## src/rtl/riscv_alu_pkg.sv

```systemverilog
`default_nettype none
// ============================================================================
//  Package     : riscv_alu_pkg
//  Description : Shared widths, writeback entry record and occupancy codes
//                for the ALU writeback path.
//  Revision    : 1.0  initial release
// ============================================================================
package riscv_alu_pkg;

   localparam int DATA_W     = 32;
   localparam int REG_ADDR_W = 5;

   typedef struct packed {
      logic [REG_ADDR_W-1:0] rd;
      logic [DATA_W-1:0]     data;
   } wb_entry_t;

   localparam logic [1:0] OCC_EMPTY   = 2'd0;
   localparam logic [1:0] OCC_PARTIAL = 2'd1;
   localparam logic [1:0] OCC_FULL    = 2'd2;

endpackage
`default_nettype wire

```

## src/rtl/fwd_lookup.sv

```systemverilog
`default_nettype none
// ============================================================================
//  Module      : fwd_lookup
//  Description : DEPTH-way register-index compare over pending writeback
//                entries; returns data of the youngest valid match.
//  Revision    : 1.0  initial release
// ============================================================================
module fwd_lookup
   import riscv_alu_pkg::*;
#(
   parameter int DEPTH = 4
) (
   input  wb_entry_t [DEPTH-1:0]         i_entries,
   input  logic      [DEPTH-1:0]         i_valid,
   input  logic      [$clog2(DEPTH)-1:0] i_wr_ptr,
   input  logic      [REG_ADDR_W-1:0]    i_lk_addr,
   output logic                          o_hit,
   output logic      [DATA_W-1:0]        o_data
);

   localparam int PTR_W = $clog2(DEPTH);

   logic [PTR_W-1:0] w_idx;

   // Walk oldest (wr_ptr - DEPTH == wr_ptr) to youngest (wr_ptr - 1); later
   // matches overwrite earlier ones, so the youngest match wins.
   always_comb begin
      o_hit  = 1'b0;
      o_data = '0;
      w_idx  = '0;
      for (int k = DEPTH; k >= 1; k--) begin
         w_idx = i_wr_ptr - PTR_W'(k);
         if (i_valid[w_idx] && (i_entries[w_idx].rd == i_lk_addr) &&
             (i_lk_addr != '0)) begin
            o_hit  = 1'b1;
            o_data = i_entries[w_idx].data;
         end
      end
   end

endmodule
`default_nettype wire

```

## src/rtl/alu_writeback_queue.sv

```systemverilog
`default_nettype none
// ============================================================================
//  Module      : alu_writeback_queue
//  Description : FIFO of ALU results draining into the register-file write
//                port, with a forwarding lookup over pending entries.
//  Revision    : 1.0  initial release
// ============================================================================
module alu_writeback_queue #(
   parameter int DATA_W = riscv_alu_pkg::DATA_W,
   parameter int ADDR_W = riscv_alu_pkg::REG_ADDR_W,
   parameter int DEPTH  = 4
) (
   input  logic                     clk,
   input  logic                     rst_n,
   input  logic                     flush,
   input  logic                     in_valid,
   output logic                     in_ready,
   input  logic [ADDR_W-1:0]        in_rd,
   input  logic [DATA_W-1:0]        in_result,
   output logic                     rf_req,
   input  logic                     rf_grant,
   output logic                     rf_we,
   output logic [ADDR_W-1:0]        rf_waddr,
   output logic [DATA_W-1:0]        rf_wdata,
   input  logic [ADDR_W-1:0]        lk_addr,
   output logic                     lk_hit,
   output logic [DATA_W-1:0]        lk_data,
   output logic [$clog2(DEPTH):0]   count
);

   import riscv_alu_pkg::*;

   localparam int              PTR_W   = $clog2(DEPTH);
   localparam logic [PTR_W:0]  C_DEPTH = (PTR_W+1)'(DEPTH);

   wb_entry_t [DEPTH-1:0] r_mem;
   logic      [DEPTH-1:0] r_valid;
   logic      [PTR_W-1:0] r_wr_ptr;
   logic      [PTR_W-1:0] r_rd_ptr;
   logic      [PTR_W:0]   r_count;

   logic [1:0] w_occ;
   logic       w_full;
   logic       w_empty;
   logic       w_push;
   logic       w_pop;
   wb_entry_t  w_head;

   always_comb begin
      if (r_count == '0)
         w_occ = OCC_EMPTY;
      else if (r_count == C_DEPTH)
         w_occ = OCC_FULL;
      else
         w_occ = OCC_PARTIAL;
   end

   assign w_full   = (w_occ == OCC_FULL);
   assign w_empty  = (w_occ == OCC_EMPTY);
   assign in_ready = ~w_full;

   // Writes to r0 complete the handshake but never occupy a slot.
   assign w_push   = in_valid & ~w_full & ~flush & (in_rd != '0);
   assign rf_req   = ~w_empty;
   assign w_pop    = rf_req & rf_grant & ~flush;
   assign rf_we    = w_pop;

   assign w_head   = r_mem[r_rd_ptr];
   assign rf_waddr = w_empty ? '0 : w_head.rd;
   assign rf_wdata = w_empty ? '0 : w_head.data;
   assign count    = r_count;

   always_ff @(posedge clk or negedge rst_n) begin
      if (!rst_n) begin
         r_wr_ptr <= '0;
         r_rd_ptr <= '0;
         r_count  <= '0;
         r_valid  <= '0;
      end else if (flush) begin
         r_wr_ptr <= '0;
         r_rd_ptr <= '0;
         r_count  <= '0;
         r_valid  <= '0;
      end else begin
         // Push and pop never address the same slot: a push needs !full,
         // and wr_ptr == rd_ptr with entries present means full.
         if (w_push) begin
            r_wr_ptr          <= r_wr_ptr + 1'b1;
            r_valid[r_wr_ptr] <= 1'b1;
         end
         if (w_pop) begin
            r_rd_ptr          <= r_rd_ptr + 1'b1;
            r_valid[r_rd_ptr] <= 1'b0;
         end
         case ({w_push, w_pop})
            2'b10:   r_count <= r_count + 1'b1;
            2'b01:   r_count <= r_count - 1'b1;
            default: r_count <= r_count;
         endcase
      end
   end

   // Payload storage carries no reset; occupancy is tracked by r_valid/r_count.
   always_ff @(posedge clk) begin
      if (w_push) begin
         r_mem[r_wr_ptr] <= '{rd: in_rd, data: in_result};
      end
   end

   fwd_lookup #(
      .DEPTH (DEPTH)
   ) u_fwd_lookup (
      .i_entries (r_mem),
      .i_valid   (r_valid),
      .i_wr_ptr  (r_wr_ptr),
      .i_lk_addr (lk_addr),
      .o_hit     (lk_hit),
      .o_data    (lk_data)
   );

endmodule
`default_nettype wire

```

## config.mk

```make
export PLATFORM = ihp-sg13g2
export DESIGN_NAME = alu_writeback_queue
export DESIGN_NICKNAME = d
export VERILOG_FILES = /design/src/rtl/riscv_alu_pkg.sv /design/src/rtl/fwd_lookup.sv /design/src/rtl/alu_writeback_queue.sv
export SDC_FILE = /design/constraint.sdc
export NUM_CORES = 1
export LEC_CHECK = 0
export BUFFER_PORTS_ARGS = -buffer_cell sg13g2_buf_4
export CAP_MARGIN = 20
export CORE_MARGIN = 24
export CORE_UTILIZATION = 40
export DETAILED_ROUTE_END_ITERATION = 8
export PLACE_DENSITY = 0.65
export SLEW_MARGIN = 15
export SYNTH_ARGS = -nofsm -noshare
export SYNTH_HDL_FRONTEND = slang
export SYNTH_SLANG_ARGS = --single-unit
```

## constraint.sdc

```tcl
create_clock -name clk -period 6 [get_ports clk]
set_input_delay 1.2 -clock clk [delete_from_list [all_inputs] [get_ports clk]]
set_output_delay 1.2 -clock clk [all_outputs]
set_load 0.01 [all_outputs]
```

==> impl_results.md, run 1 <==
- Setup Skew: 8.37 ps
- CP required: 4800 ps
- Worst Hold Path EP: r_valid[2]$_DFF_PN0_
- Leakage: 2020 nW
- Sequence of cells on the critical path: buf_4, buf_1, xnor2_1, and3_1, o21ai_1, a221oi_1, nor2b_1, buf_1, buf_1, o21ai_1, nand4_1, buf_4
- Post-synthesis sequential area ratio: 33.8%
- XOR/XNOR Fraction of Synth Area: 1.70%
- Layout area overhead: 14.9%
- Pwr Total: 4.24 mW
- Fin crit period: 4690 ps
- CTS tree: built
- Drc violations: 0
- Switch share: 25.4%
- Clock-pin transition on the worst setup and hold timing paths: 20 ps
- Main combinational cell family by area after synthesis: multiplexers
- Diodes inserted: 0
- Post-route non-filler standard cell count: 1695
- Post-Synthesis Cell Area: 0.0230 mm²
- Power Dens Cells: 160 mW/mm²
- FP Rows: 62
- Core box area: 0.0561 mm²
- Placed insts: 1645
- Max-fanout violation count: 1
- Boundary Pins: 123
- Largest net degree at the start of global routing: 17
- Period Utilization, post-route: 78.1%
- Slew Viols, Final: 0
- Tapcell count: 0
- Worst slew pin tran: 630 ps
- Layout fillers: 3301
- Crit Path Class: input pin to output port
- Net switching power: 1.07 mW
- Reg2Reg Depth: 9
- Starting Density: 41.0%
- Cell Area, Placed: 0.0250 mm²
- Routed wire per std cell: 30.6 µm
- Clk sinks: 159
- Skew-Pair Late Insertion Delay: 380 ps
- Status: finished with violations
- DR vias: 11.1k
- Vias in the first global route: 11.2k
- Die Width: 288 µm
- Final Hold Vio Count: 0
- Global Route Usage Sum: 8.26%
- Design area: 0.0265 mm²
- Hold_sp: r_valid[2]$_DFF_PN0_
- DR vias/cell: 6.53
- Int Pwr: 3.16 mW
- Clock buffer count from CTS: 49
- Post-CTS sizing: 0
- Final setup vio count: 0
- Slew headroom: 74.9%
- CP endpoint kind: output port
- Routed WL: 51900 µm
- Setup TNS Final: 0 ps
- Mux share of post-synthesis cell area: 23.4%
- Crit-path most repeated cell: buf_1
- Longest Clk Path Bufs: 3
- CP arrival: 3490 ps
- Synth Instances: 1379
- Syn avg cell area: 16.7 µm²
- R2R Path Start: r_wr_ptr[0]$_DFFE_PN0P_
- Nets@finish: 1743
- Setup bufs post-CTS: 0
- Buf/Inv on CP: 5
- Achievable Freq: 213 MHz
- Top delay family on crit path: buffers and inverters
- CP max FO: 8
- Simple-gate share of the synthesized area: 18.6%
- GRT overflow: 0
- Post-DRT Antenna Nets: 0
- Hold_buf cts: 0
- Worst hold path type: register to register
- Hold slack: 333 ps
- Die H: 288 µm
- Share of cells above drive strength 1: 10.6%
- Router iterations before antenna repair: 5
- Critical path launch point type: input pin
- CP max stage cell: a221oi_1
- Hpwl dp: 40400 µm
- Ys flop type: dfrbpq_1
- Library cells used by synthesis: 39
- Synth Register Bits: 159
- Initial DRC count: 707
- Clock root cell: buf_8
- Worst path max stage delay: 530 ps
- Number of H-tree levels: 5
- Crit path from: lk_addr[0]
- Flop2flop setup slack: 3720 ps
- Port Buffers: 122
- Clock power share: 27.6%
- Gate power share: 28.1%
- WHS Path Cells: 2
- Compound-Gate Fraction of Synth Area: 12.9%
- Share of power burned in registers: 44.2%
- End of the worst register-to-register path: r_mem[77]$_DFFE_PP_
- Die area: 0.0829 mm²
- Failing checks: fanout limit
- First-pass GRT wire length: 80200 µm
- Worst VDD drop: 3190 µV
- RSZ-0062 raised after global routing: no
- Ys Warns: 1
- Antenna violations before repair: 0
- Max Cap Viol: 0
- Gpl congestion: 0.493
## power groups by stage
stage	registers (mW)	logic [mW]	clock network, mW
6_report	1.87	1.19	1.17
5_1_grt	1.90	1.30	1.23
2_1_floorplan	1.81	0.903	0
3_3_place_gp	1.88	1.19	0
4_1_cts	1.88	1.20	1.18
3_5_place_dp	1.89	1.20	0
## stage by stage
step | util [%] | setup slack, ps
4_1_cts | 47.2 | 1310
5_1_grt | 47.2 | 1040
2_1_floorplan | - | 2450
3_3_place_gp | 44.5 | 1430
3_5_place_dp | 44.5 | 1340
6_report | 47.2 | 1310
## cell families (layout without fill, tap and decap cells)
family	after synthesis	in the layout
and+or+nand+nor	481	481
xor gates and xnor gates	27	27
AOI/OAI and AO/OA	282	282
DFF	159	159
other	1	148
muxes	244	244
buffers and inverters	185	354
## worst max path at each step
stage                       to  depth (start not counted)
floorplan           lk_data[0]                         12
global placement    lk_data[2]                         12
detailed placement  lk_data[2]                         12
CTS                 lk_data[2]                         14
global route        lk_data[2]                         14
finish              lk_data[2]                         12
## per-layer routing
metal   track usage (%)  part of all wire, %  vias to the layer above  routed length (µm)
Metal1                -                    -                     5609                   -
Metal2             20.7                   52                     5081               27200
Metal3             13.1                   44                      377               22700
Metal4           0.0780                  3.9                        6                2040
Metal5                0                0.094                        -                  49
## cells in the mapped netlist (2+ instances only)
master / count / share of area [%]
nand2_1: 77 / 2.4
nor4_1: 3 / 0.14
buf_4: 24 / 1.5
nor2_1: 42 / 1.3
nand4_1: 31 / 1.5
buf_2: 61 / 2.4
inv_1: 14 / 0.33
and4_1: 2 / 0.13
mux2_1: 194 / 15
mux2_2: 2 / 0.17
xnor2_1: 22 / 1.4
buf_16: 8 / 1.6
dfrbpq_1: 159 / 34
or4_1: 2 / 0.13
nor2b_1: 71 / 2.8
a21oi_1: 69 / 2.7
buf_1: 59 / 1.9
or2_1: 4 / 0.16
nor3_2: 2 / 0.14
buf_8: 18 / 1.8
nand2b_1: 66 / 2.6
and2_1: 98 / 3.9
mux4_1: 48 / 7.9
a21o_1: 3 / 0.17
xor2_1: 5 / 0.32
a221oi_1: 73 / 4.6
nand3b_1: 3 / 0.17
nand3_1: 8 / 0.32
nor3_1: 67 / 2.6
o21ai_1: 135 / 5.3
## tightest hold or removal path: stages (launching register included)
cell      delay (ps)
dfrbpq_1         190
inv_1             40
a221oi_1          60
## registers in the layout (all words and copies together), names as in the netlist
name,cells
r_valid,4
r_mem,148
count,3
r_wr_ptr,2
r_rd_ptr,2
## placed cells by master (no fill, tap or decap), types with 4 or more instances in the layout
cell	count
buf_4	122
a21oi_1	69
inv_1	15
a221oi_1	73
mux4_1	48
nor2_1	42
buf_1	167
nand2b_1	66
and2_1	98
xor2_1	5
nor3_1	67
buf_16	16
nand3_1	8
buf_8	33
mux2_1	194
o21ai_1	135
xnor2_1	22
nand2_1	77
nand4_1	31
tiehi	148
or2_1	4
nor2b_1	71
dfrbpq_1	159
## layout make-up
cell class	count	area, µm²	share of cell area, %
Clock buffer	49	1500	5.68
Clock inverter	1	5.44	0.0206
Inverter	15	83.5	0.315
Multi-Input combinational cell	1034	13000	49.2
Sequential cell	159	7790	29.4
Tie cell	148	1070	4.06
Timing Repair Buffer	289	2980	11.3
No activity file was read; power rests on OpenSTA's default activity.
==> inputs of run 2 (changes only) <==
--- a/config.mk
+++ b/config.mk
@@ -5,6 +5,7 @@
 export SDC_FILE = /design/constraint.sdc
 export NUM_CORES = 1
 export LEC_CHECK = 0
+export ABC_AREA = 1
 export BUFFER_PORTS_ARGS = -buffer_cell sg13g2_buf_4
 export CAP_MARGIN = 20
 export CORE_MARGIN = 24
==> constraint.sdc (replaced) <==
create_clock -name clk -period 4.81 [get_ports clk]
set_input_delay 0.962 -clock clk [delete_from_list [all_inputs] [get_ports clk]]
set_output_delay 0.962 -clock clk [all_outputs]
set_load 0.01 [all_outputs]
==> run 2 against run 1 <==
Effect of this change: the run still ends with fanout limit unresolved; clock power increased by 25%; power increased by 42%; critical path depth increased by 6; global-route usage increased by 0.40 points; first-iteration DRC count increased by 9.2%; cell area increased by 3.0%; register-to-register slack got worse by 940 ps; clock-buffer cell count unchanged; via count increased by 21%; setup slack got worse by 580 ps; die area increased by 1.8%; critical endpoint is now lk_data[18]; highest routed layer unchanged.
==> impl_results.md, run 2 <==
- Top-count cell post-synth: nand2_1
- Max Cap Viol: 0
- FP Rows: 63
- GRT overflow: 0
- Router iterations before antenna repair: 4
- CP required: 3850 ps
- First-pass GRT wire length: 87000 µm
- Placed insts: 2178
- Routed WL: 56600 µm
- Worst hold path type: register to register
- Setup Skew: 8.83 ps
- Port Buffers: 122
- Global Route Usage Sum: 8.66%
- Failing checks: fanout limit
- Metal3 wire length: 25200 µm
- Initial DRC count: 772
- Final Hold Vio Count: 0
- Reg2Reg Depth: 8
- Pwr Total: 6.01 mW
- CP endpoint kind: output port
- DR vias/cell: 6.00
- Starting Density: 40.8%
- WL Metal2: 28700 µm
- Period Utilization, post-route: 84.9%
- Ys flop type: dfrbpq_1
- Diodes inserted: 0
- Critical path launch point type: register
- Status: finished with violations
- Number of H-tree levels: 5
- Max-fanout violation count: 1
- Share of cells above drive strength 1: 13.7%
- Core box area: 0.0577 mm²
- CP arrival: 3120 ps
- Layout area overhead: 15.9%
- Post-route non-filler standard cell count: 2228
- Most frequent cells in the layout: nand2_1, o21ai_1, buf_1, dfrbpq_1, tiehi
- Area share of the largest cell type after synthesis: 33.1%
- Layout fillers: 3584
- Antenna violations before repair: 0
- Fin crit period: 4080 ps
- Die H: 291 µm
- Worst VDD drop: 6210 µV
- Clock root cell: buf_8
- Hpwl dp: 45700 µm
- Hold slack: 307 ps
- Post-DRT Antenna Nets: 0
- CP max FO: 8
- Setup TNS Final: 0 ps
- Longest Clk Path Bufs: 3
- Ys Warns: 1
- Post-Synthesis Cell Area: 0.0235 mm²
- DR vias: 13.4k
- CTS tree: built
- Drc violations: 0
- Clock buffer count from CTS: 49
- Synth Instances: 1866
- Worst slew pin tran: 525 ps
- Leading area contributor after synthesis: dfrbpq_1
- Core Util, Final: 47.2%
- Most frequent cells after synthesis: nand2_1, o21ai_1, dfrbpq_1
- Slew Viols, Final: 0
- Synth Register Bits: 159
- Largest net degree at the start of global routing: 17
- Most common cell after layout, fill and taps aside: nand2_1
- Ranking of synthesized cells by area: dfrbpq_1, o21ai_1, nand2_1
- Clk sinks: 159
- Hold_buf cts: 0
- Die area: 0.0844 mm²
- Top reg by flops: r_mem
- RSZ-0062 raised after global routing: no
- Slew headroom: 79.1%
- Syn avg cell area: 12.6 µm²
- WHS Path Cells: 2
- Routed wire per std cell: 25.4 µm
- Boundary Pins: 123
- Die Width: 291 µm
- Crit Path Class: register to output port
- Nets@finish: 2276
- Setup bufs post-CTS: 0
- Max FFs per register: 148
- Clock-pin transition on the worst setup and hold timing paths: 30 ps
- Post-CTS sizing: 0
- Flop2flop setup slack: 2780 ps
- Achievable Freq: 245 MHz
- Final setup vio count: 0
- Tapcell count: 0
- Skew-Pair Late Insertion Delay: 380 ps
- Post-synthesis sequential area ratio: 33.1%
- Gpl congestion: 0.509
- Leakage: 2040 nW
- Vias in the first global route: 13.0k
- Library cells used by synthesis: 30
- Wire length on Metal4: 2440 µm
- Power Dens Cells: 221 mW/mm²
run 2: routing by layer:
metal   share of wire [%]  global-route usage [%]  vias to the layer above
Metal5               0.34                  0.0812                        -
Metal4                4.3                   0.299                       14
Metal3                 45                    14.2                      399
Metal2                 51                    20.8                     6103
Metal1                  -                       -                     6859
run 2: worst max-delay path: stages (launching register included):
cell and delay (ps):
dfrbpq_1 190, buf_1 190, buf_1 190, buf_1 180, buf_1 170, buf_1 180
buf_1 160, buf_1 210, buf_1 180, buf_1 190, buf_1 200, mux2_1 170
nand2_1 60, o21ai_1 50, nand3_1 120, nand2_2 60, nand2_2 70, a21oi_2 70
buf_4 100
run 2: power breakdown:
group | switching (mW) | internal (mW)
clock network | 0.471 | 0.987
logic | 1.15 | 0.755
registers | 0.284 | 2.36
total | 1.91 | 4.10
run 2: area by class of cell:
class	count	area, µm²	area share, %
clock buffer	49	1500	5.52
sequential	159	7790	28.6
timing repair buffer	332	3290	12.1
inverter	129	709	2.60
tie	148	1070	3.94
multi-input combinational	1410	12900	47.3
clock inverter	1	5.44	0.0200
run 2: stage by stage:
stage / worst slack, ps / instance area, µm²
after floorplan: 1840 / 24600
after global placement: 1230 / 25800
after detailed placement: 1140 / 25800
after CTS: 713 / 27300
after global routing: 407 / 27300
final: 727 / 27300
run 2: worst paths after layout:
check / start / endpoint
hold / removal: r_mem[2]$_DFFE_PP_ / r_mem[2]$_DFFE_PP_
setup reg to reg: r_wr_ptr[1]$_DFFE_PN0P_ / r_mem[6]$_DFFE_PP_
max in group asynchronous: rst_n / r_valid[2]$_DFF_PN0_
setup / recovery: r_wr_ptr[0]$_DFFE_PN0P_ / lk_data[18]
hold reg to reg: r_mem[2]$_DFFE_PP_ / r_mem[2]$_DFFE_PP_
min in group asynchronous: rst_n / count[2]$_DFFE_PN0P_
run 2: cells by family after synthesis:
family                 share of synthesized area [%]
other                                         0.0308
XOR/XNOR                                       0.802
AND/OR/NAND/NOR                                 29.3
AO/OA/AOI/OAI                                   22.3
flip-flops                                      33.1
multiplexers                                    2.39
buffers and inverters                           12.1
==> inputs of run 3 (changes only) <==
==> constraint.sdc (replaced) <==
create_clock -name clk -period 3.9 [get_ports clk]
set_input_delay 0.78 -clock clk [delete_from_list [all_inputs] [get_ports clk]]
set_output_delay 0.78 -clock clk [all_outputs]
set_load 0.01 [all_outputs]
==> run 3 against run 2 <==
Effect of this change: the flow still finishes with violations (fanout limit); via count is 0.94% lower; utilization about the same; cell area hardly changed; die area did not move; power rose by 23%; combinational power rose by 22%; critical path depth fell by 2; cell count unchanged; flip-flop and latch count did not move; critical endpoint is now lk_data[30]; highest routed layer unchanged.
==> impl_results.md, run 3 (synthesis results as in run 2) <==
- Post-CTS sizing: 0
- Setup bufs post-CTS: 0
- Setup Skew: 7.27 ps
- RSZ-0062 raised after global routing: no
- Metal3 wire length: 24600 µm
- CP arrival: 2820 ps
- Routed wire per std cell: 25.2 µm
- Gate power share: 31.5%
- Crit Path Class: register to output port
- Tapcell count: 0
- WL Metal2: 29300 µm
- Layout fillers: 3578
- Most frequent cells in the layout: nand2_1, o21ai_1, buf_1, dfrbpq_1, tiehi
- Critical path launch point type: register
- Longest Clk Path Bufs: 3
- Most common cell after layout, fill and taps aside: nand2_1
- Clk sinks: 159
- Number of H-tree levels: 5
- Max-fanout violation count: 1
- CP max FO: 8
- Fin worst setup slack: 300 ps
- Largest net degree at the start of global routing: 17
- Max Cap Viol: 0
- Skew-Pair Late Insertion Delay: 380 ps
- Achievable Freq: 278 MHz
- Die H: 291 µm
- Post-route non-filler standard cell count: 2228
- Initial DRC count: 836
- Clock buffer count from CTS: 49
- Worst VDD drop: 6060 µV
- GRT overflow: 0
- Antenna violations before repair: 0
- Placed insts: 2178
- DR vias: 13.2k
- Switch share: 31.6%
- Die Width: 291 µm
- Drc violations: 0
- Failing checks: fanout limit
- Post-DRT Antenna Nets: 0
- Final Hold Vio Count: 0
- Wire length on Metal4: 2200 µm
- Clock-pin transition on the worst setup and hold timing paths: 30 ps
- Layout area overhead: 16.0%
- Net switching power: 2.34 mW
- Slew Viols, Final: 0
- DR vias/cell: 5.95
- Pwr Total: 7.41 mW
- Fin crit period: 3600 ps
- Router iterations before antenna repair: 5
- Core box area: 0.0577 mm²
- Clock power share: 24.4%
- Starting Density: 40.8%
- First-pass GRT wire length: 87000 µm
- Routed WL: 56100 µm
- Slew headroom: 83.5%
- CTS tree: built
- CP endpoint kind: output port
- Setup WS pre-CTS: 698 ps
- Core Util, Final: 47.3%
- Worst slew pin tran: 413 ps
- Share of power burned in registers: 44.1%
- Boundary Pins: 123
- FP Rows: 63
- Diodes inserted: 0
- Nets@finish: 2276
- Final setup vio count: 0
- Hpwl dp: 45600 µm
- Setup TNS Final: 0 ps
- Flop2flop setup slack: 1740 ps
- Period Utilization, post-route: 92.3%
- Max FFs per register: 148
- Global Route Usage Sum: 8.69%
- Leakage: 2040 nW
- CP required: 3120 ps
- Status: finished with violations
- Die area: 0.0844 mm²
- Clock root cell: buf_8
- Int Pwr: 5.07 mW
- Power Dens Cells: 271 mW/mm²
- Top reg by flops: r_mem
- Gpl congestion: 0.510
- Hold_buf cts: 0
- Vias in the first global route: 12.8k
- Share of cells above drive strength 1: 14.0%
- Worst hold path type: register to register
- Port Buffers: 122
==> run 3: cell count changes in the layout (fill, tap and decap cells not counted) <==
cell   previous run  this run
buf_1           210       203
buf_4           122       124
buf_2             0         5
==> run 3: path summary, 6_finish.rpt <==
| kind | from | to | depth (start not counted) |
|---|---|---|---|
| min in group asynchronous | rst_n | count[0]$_DFFE_PN0P_ | 1 |
| setup reg to reg | r_wr_ptr[0]$_DFFE_PN0P_ | r_mem[16]$_DFFE_PP_ | 10 |
| max in group asynchronous | rst_n | r_valid[1]$_DFF_PN0_ | 2 |
| hold reg to reg | r_mem[28]$_DFFE_PP_ | r_mem[28]$_DFFE_PP_ | 2 |
| setup / recovery | r_wr_ptr[0]$_DFFE_PN0P_ | lk_data[30] | 16 |
| hold / removal | r_mem[28]$_DFFE_PP_ | r_mem[28]$_DFFE_PP_ | 2 |
==> run 3: metrics by stage <==
stage	hold WS (ps)	instance area, µm²
4_1_cts	304	27300
6_report	308	27300
3_5_place_dp	297	25800
2_1_floorplan	278	24600
3_3_place_gp	291	25800
5_1_grt	329	27300
==> run 3: cell type report <==
class | count | area, µm² | area share [%]
inverter | 129 | 709 | 2.60
multi-input combinational | 1410 | 12900 | 47.2
clock inverter | 1 | 5.44 | 0.0199
timing repair buffer | 332 | 3320 | 12.2
sequential | 159 | 7790 | 28.5
tie | 148 | 1070 | 3.94
clock buffer | 49 | 1500 | 5.51
==> run 3: metal layers <==
layer	up-vias	track usage, %	share of wire, %
Metal5	-	0	0.077
Metal4	6	0.0304	3.9
Metal3	394	13.9	44
Metal2	5977	21.6	52
Metal1	6872	-	-
==> run 3: critical path, stage by stage (launching register included) <==
cell and delay, ps:
dfrbpq_1 240, buf_1 190, xor2_1 240, buf_1 200, buf_1 200, nand2_1 100
nand3_1 60, nand2_1 70, nor2_2 70, nand2_2 130, or2_1 270, buf_1 200
buf_2 180, nand2_2 50, nand2_2 50, a21oi_2 80, buf_4 110
==> run 3: power groups by stage <==
stage               combinational, mW  clock (mW)  sequential (mW)
floorplan                        1.60           0             3.14
global placement                 2.28           0             3.26
detailed placement               2.32           0             3.29
CTS                              2.34        1.83             3.27
global route                     2.61        1.90             3.32
finish                           2.33        1.81             3.27
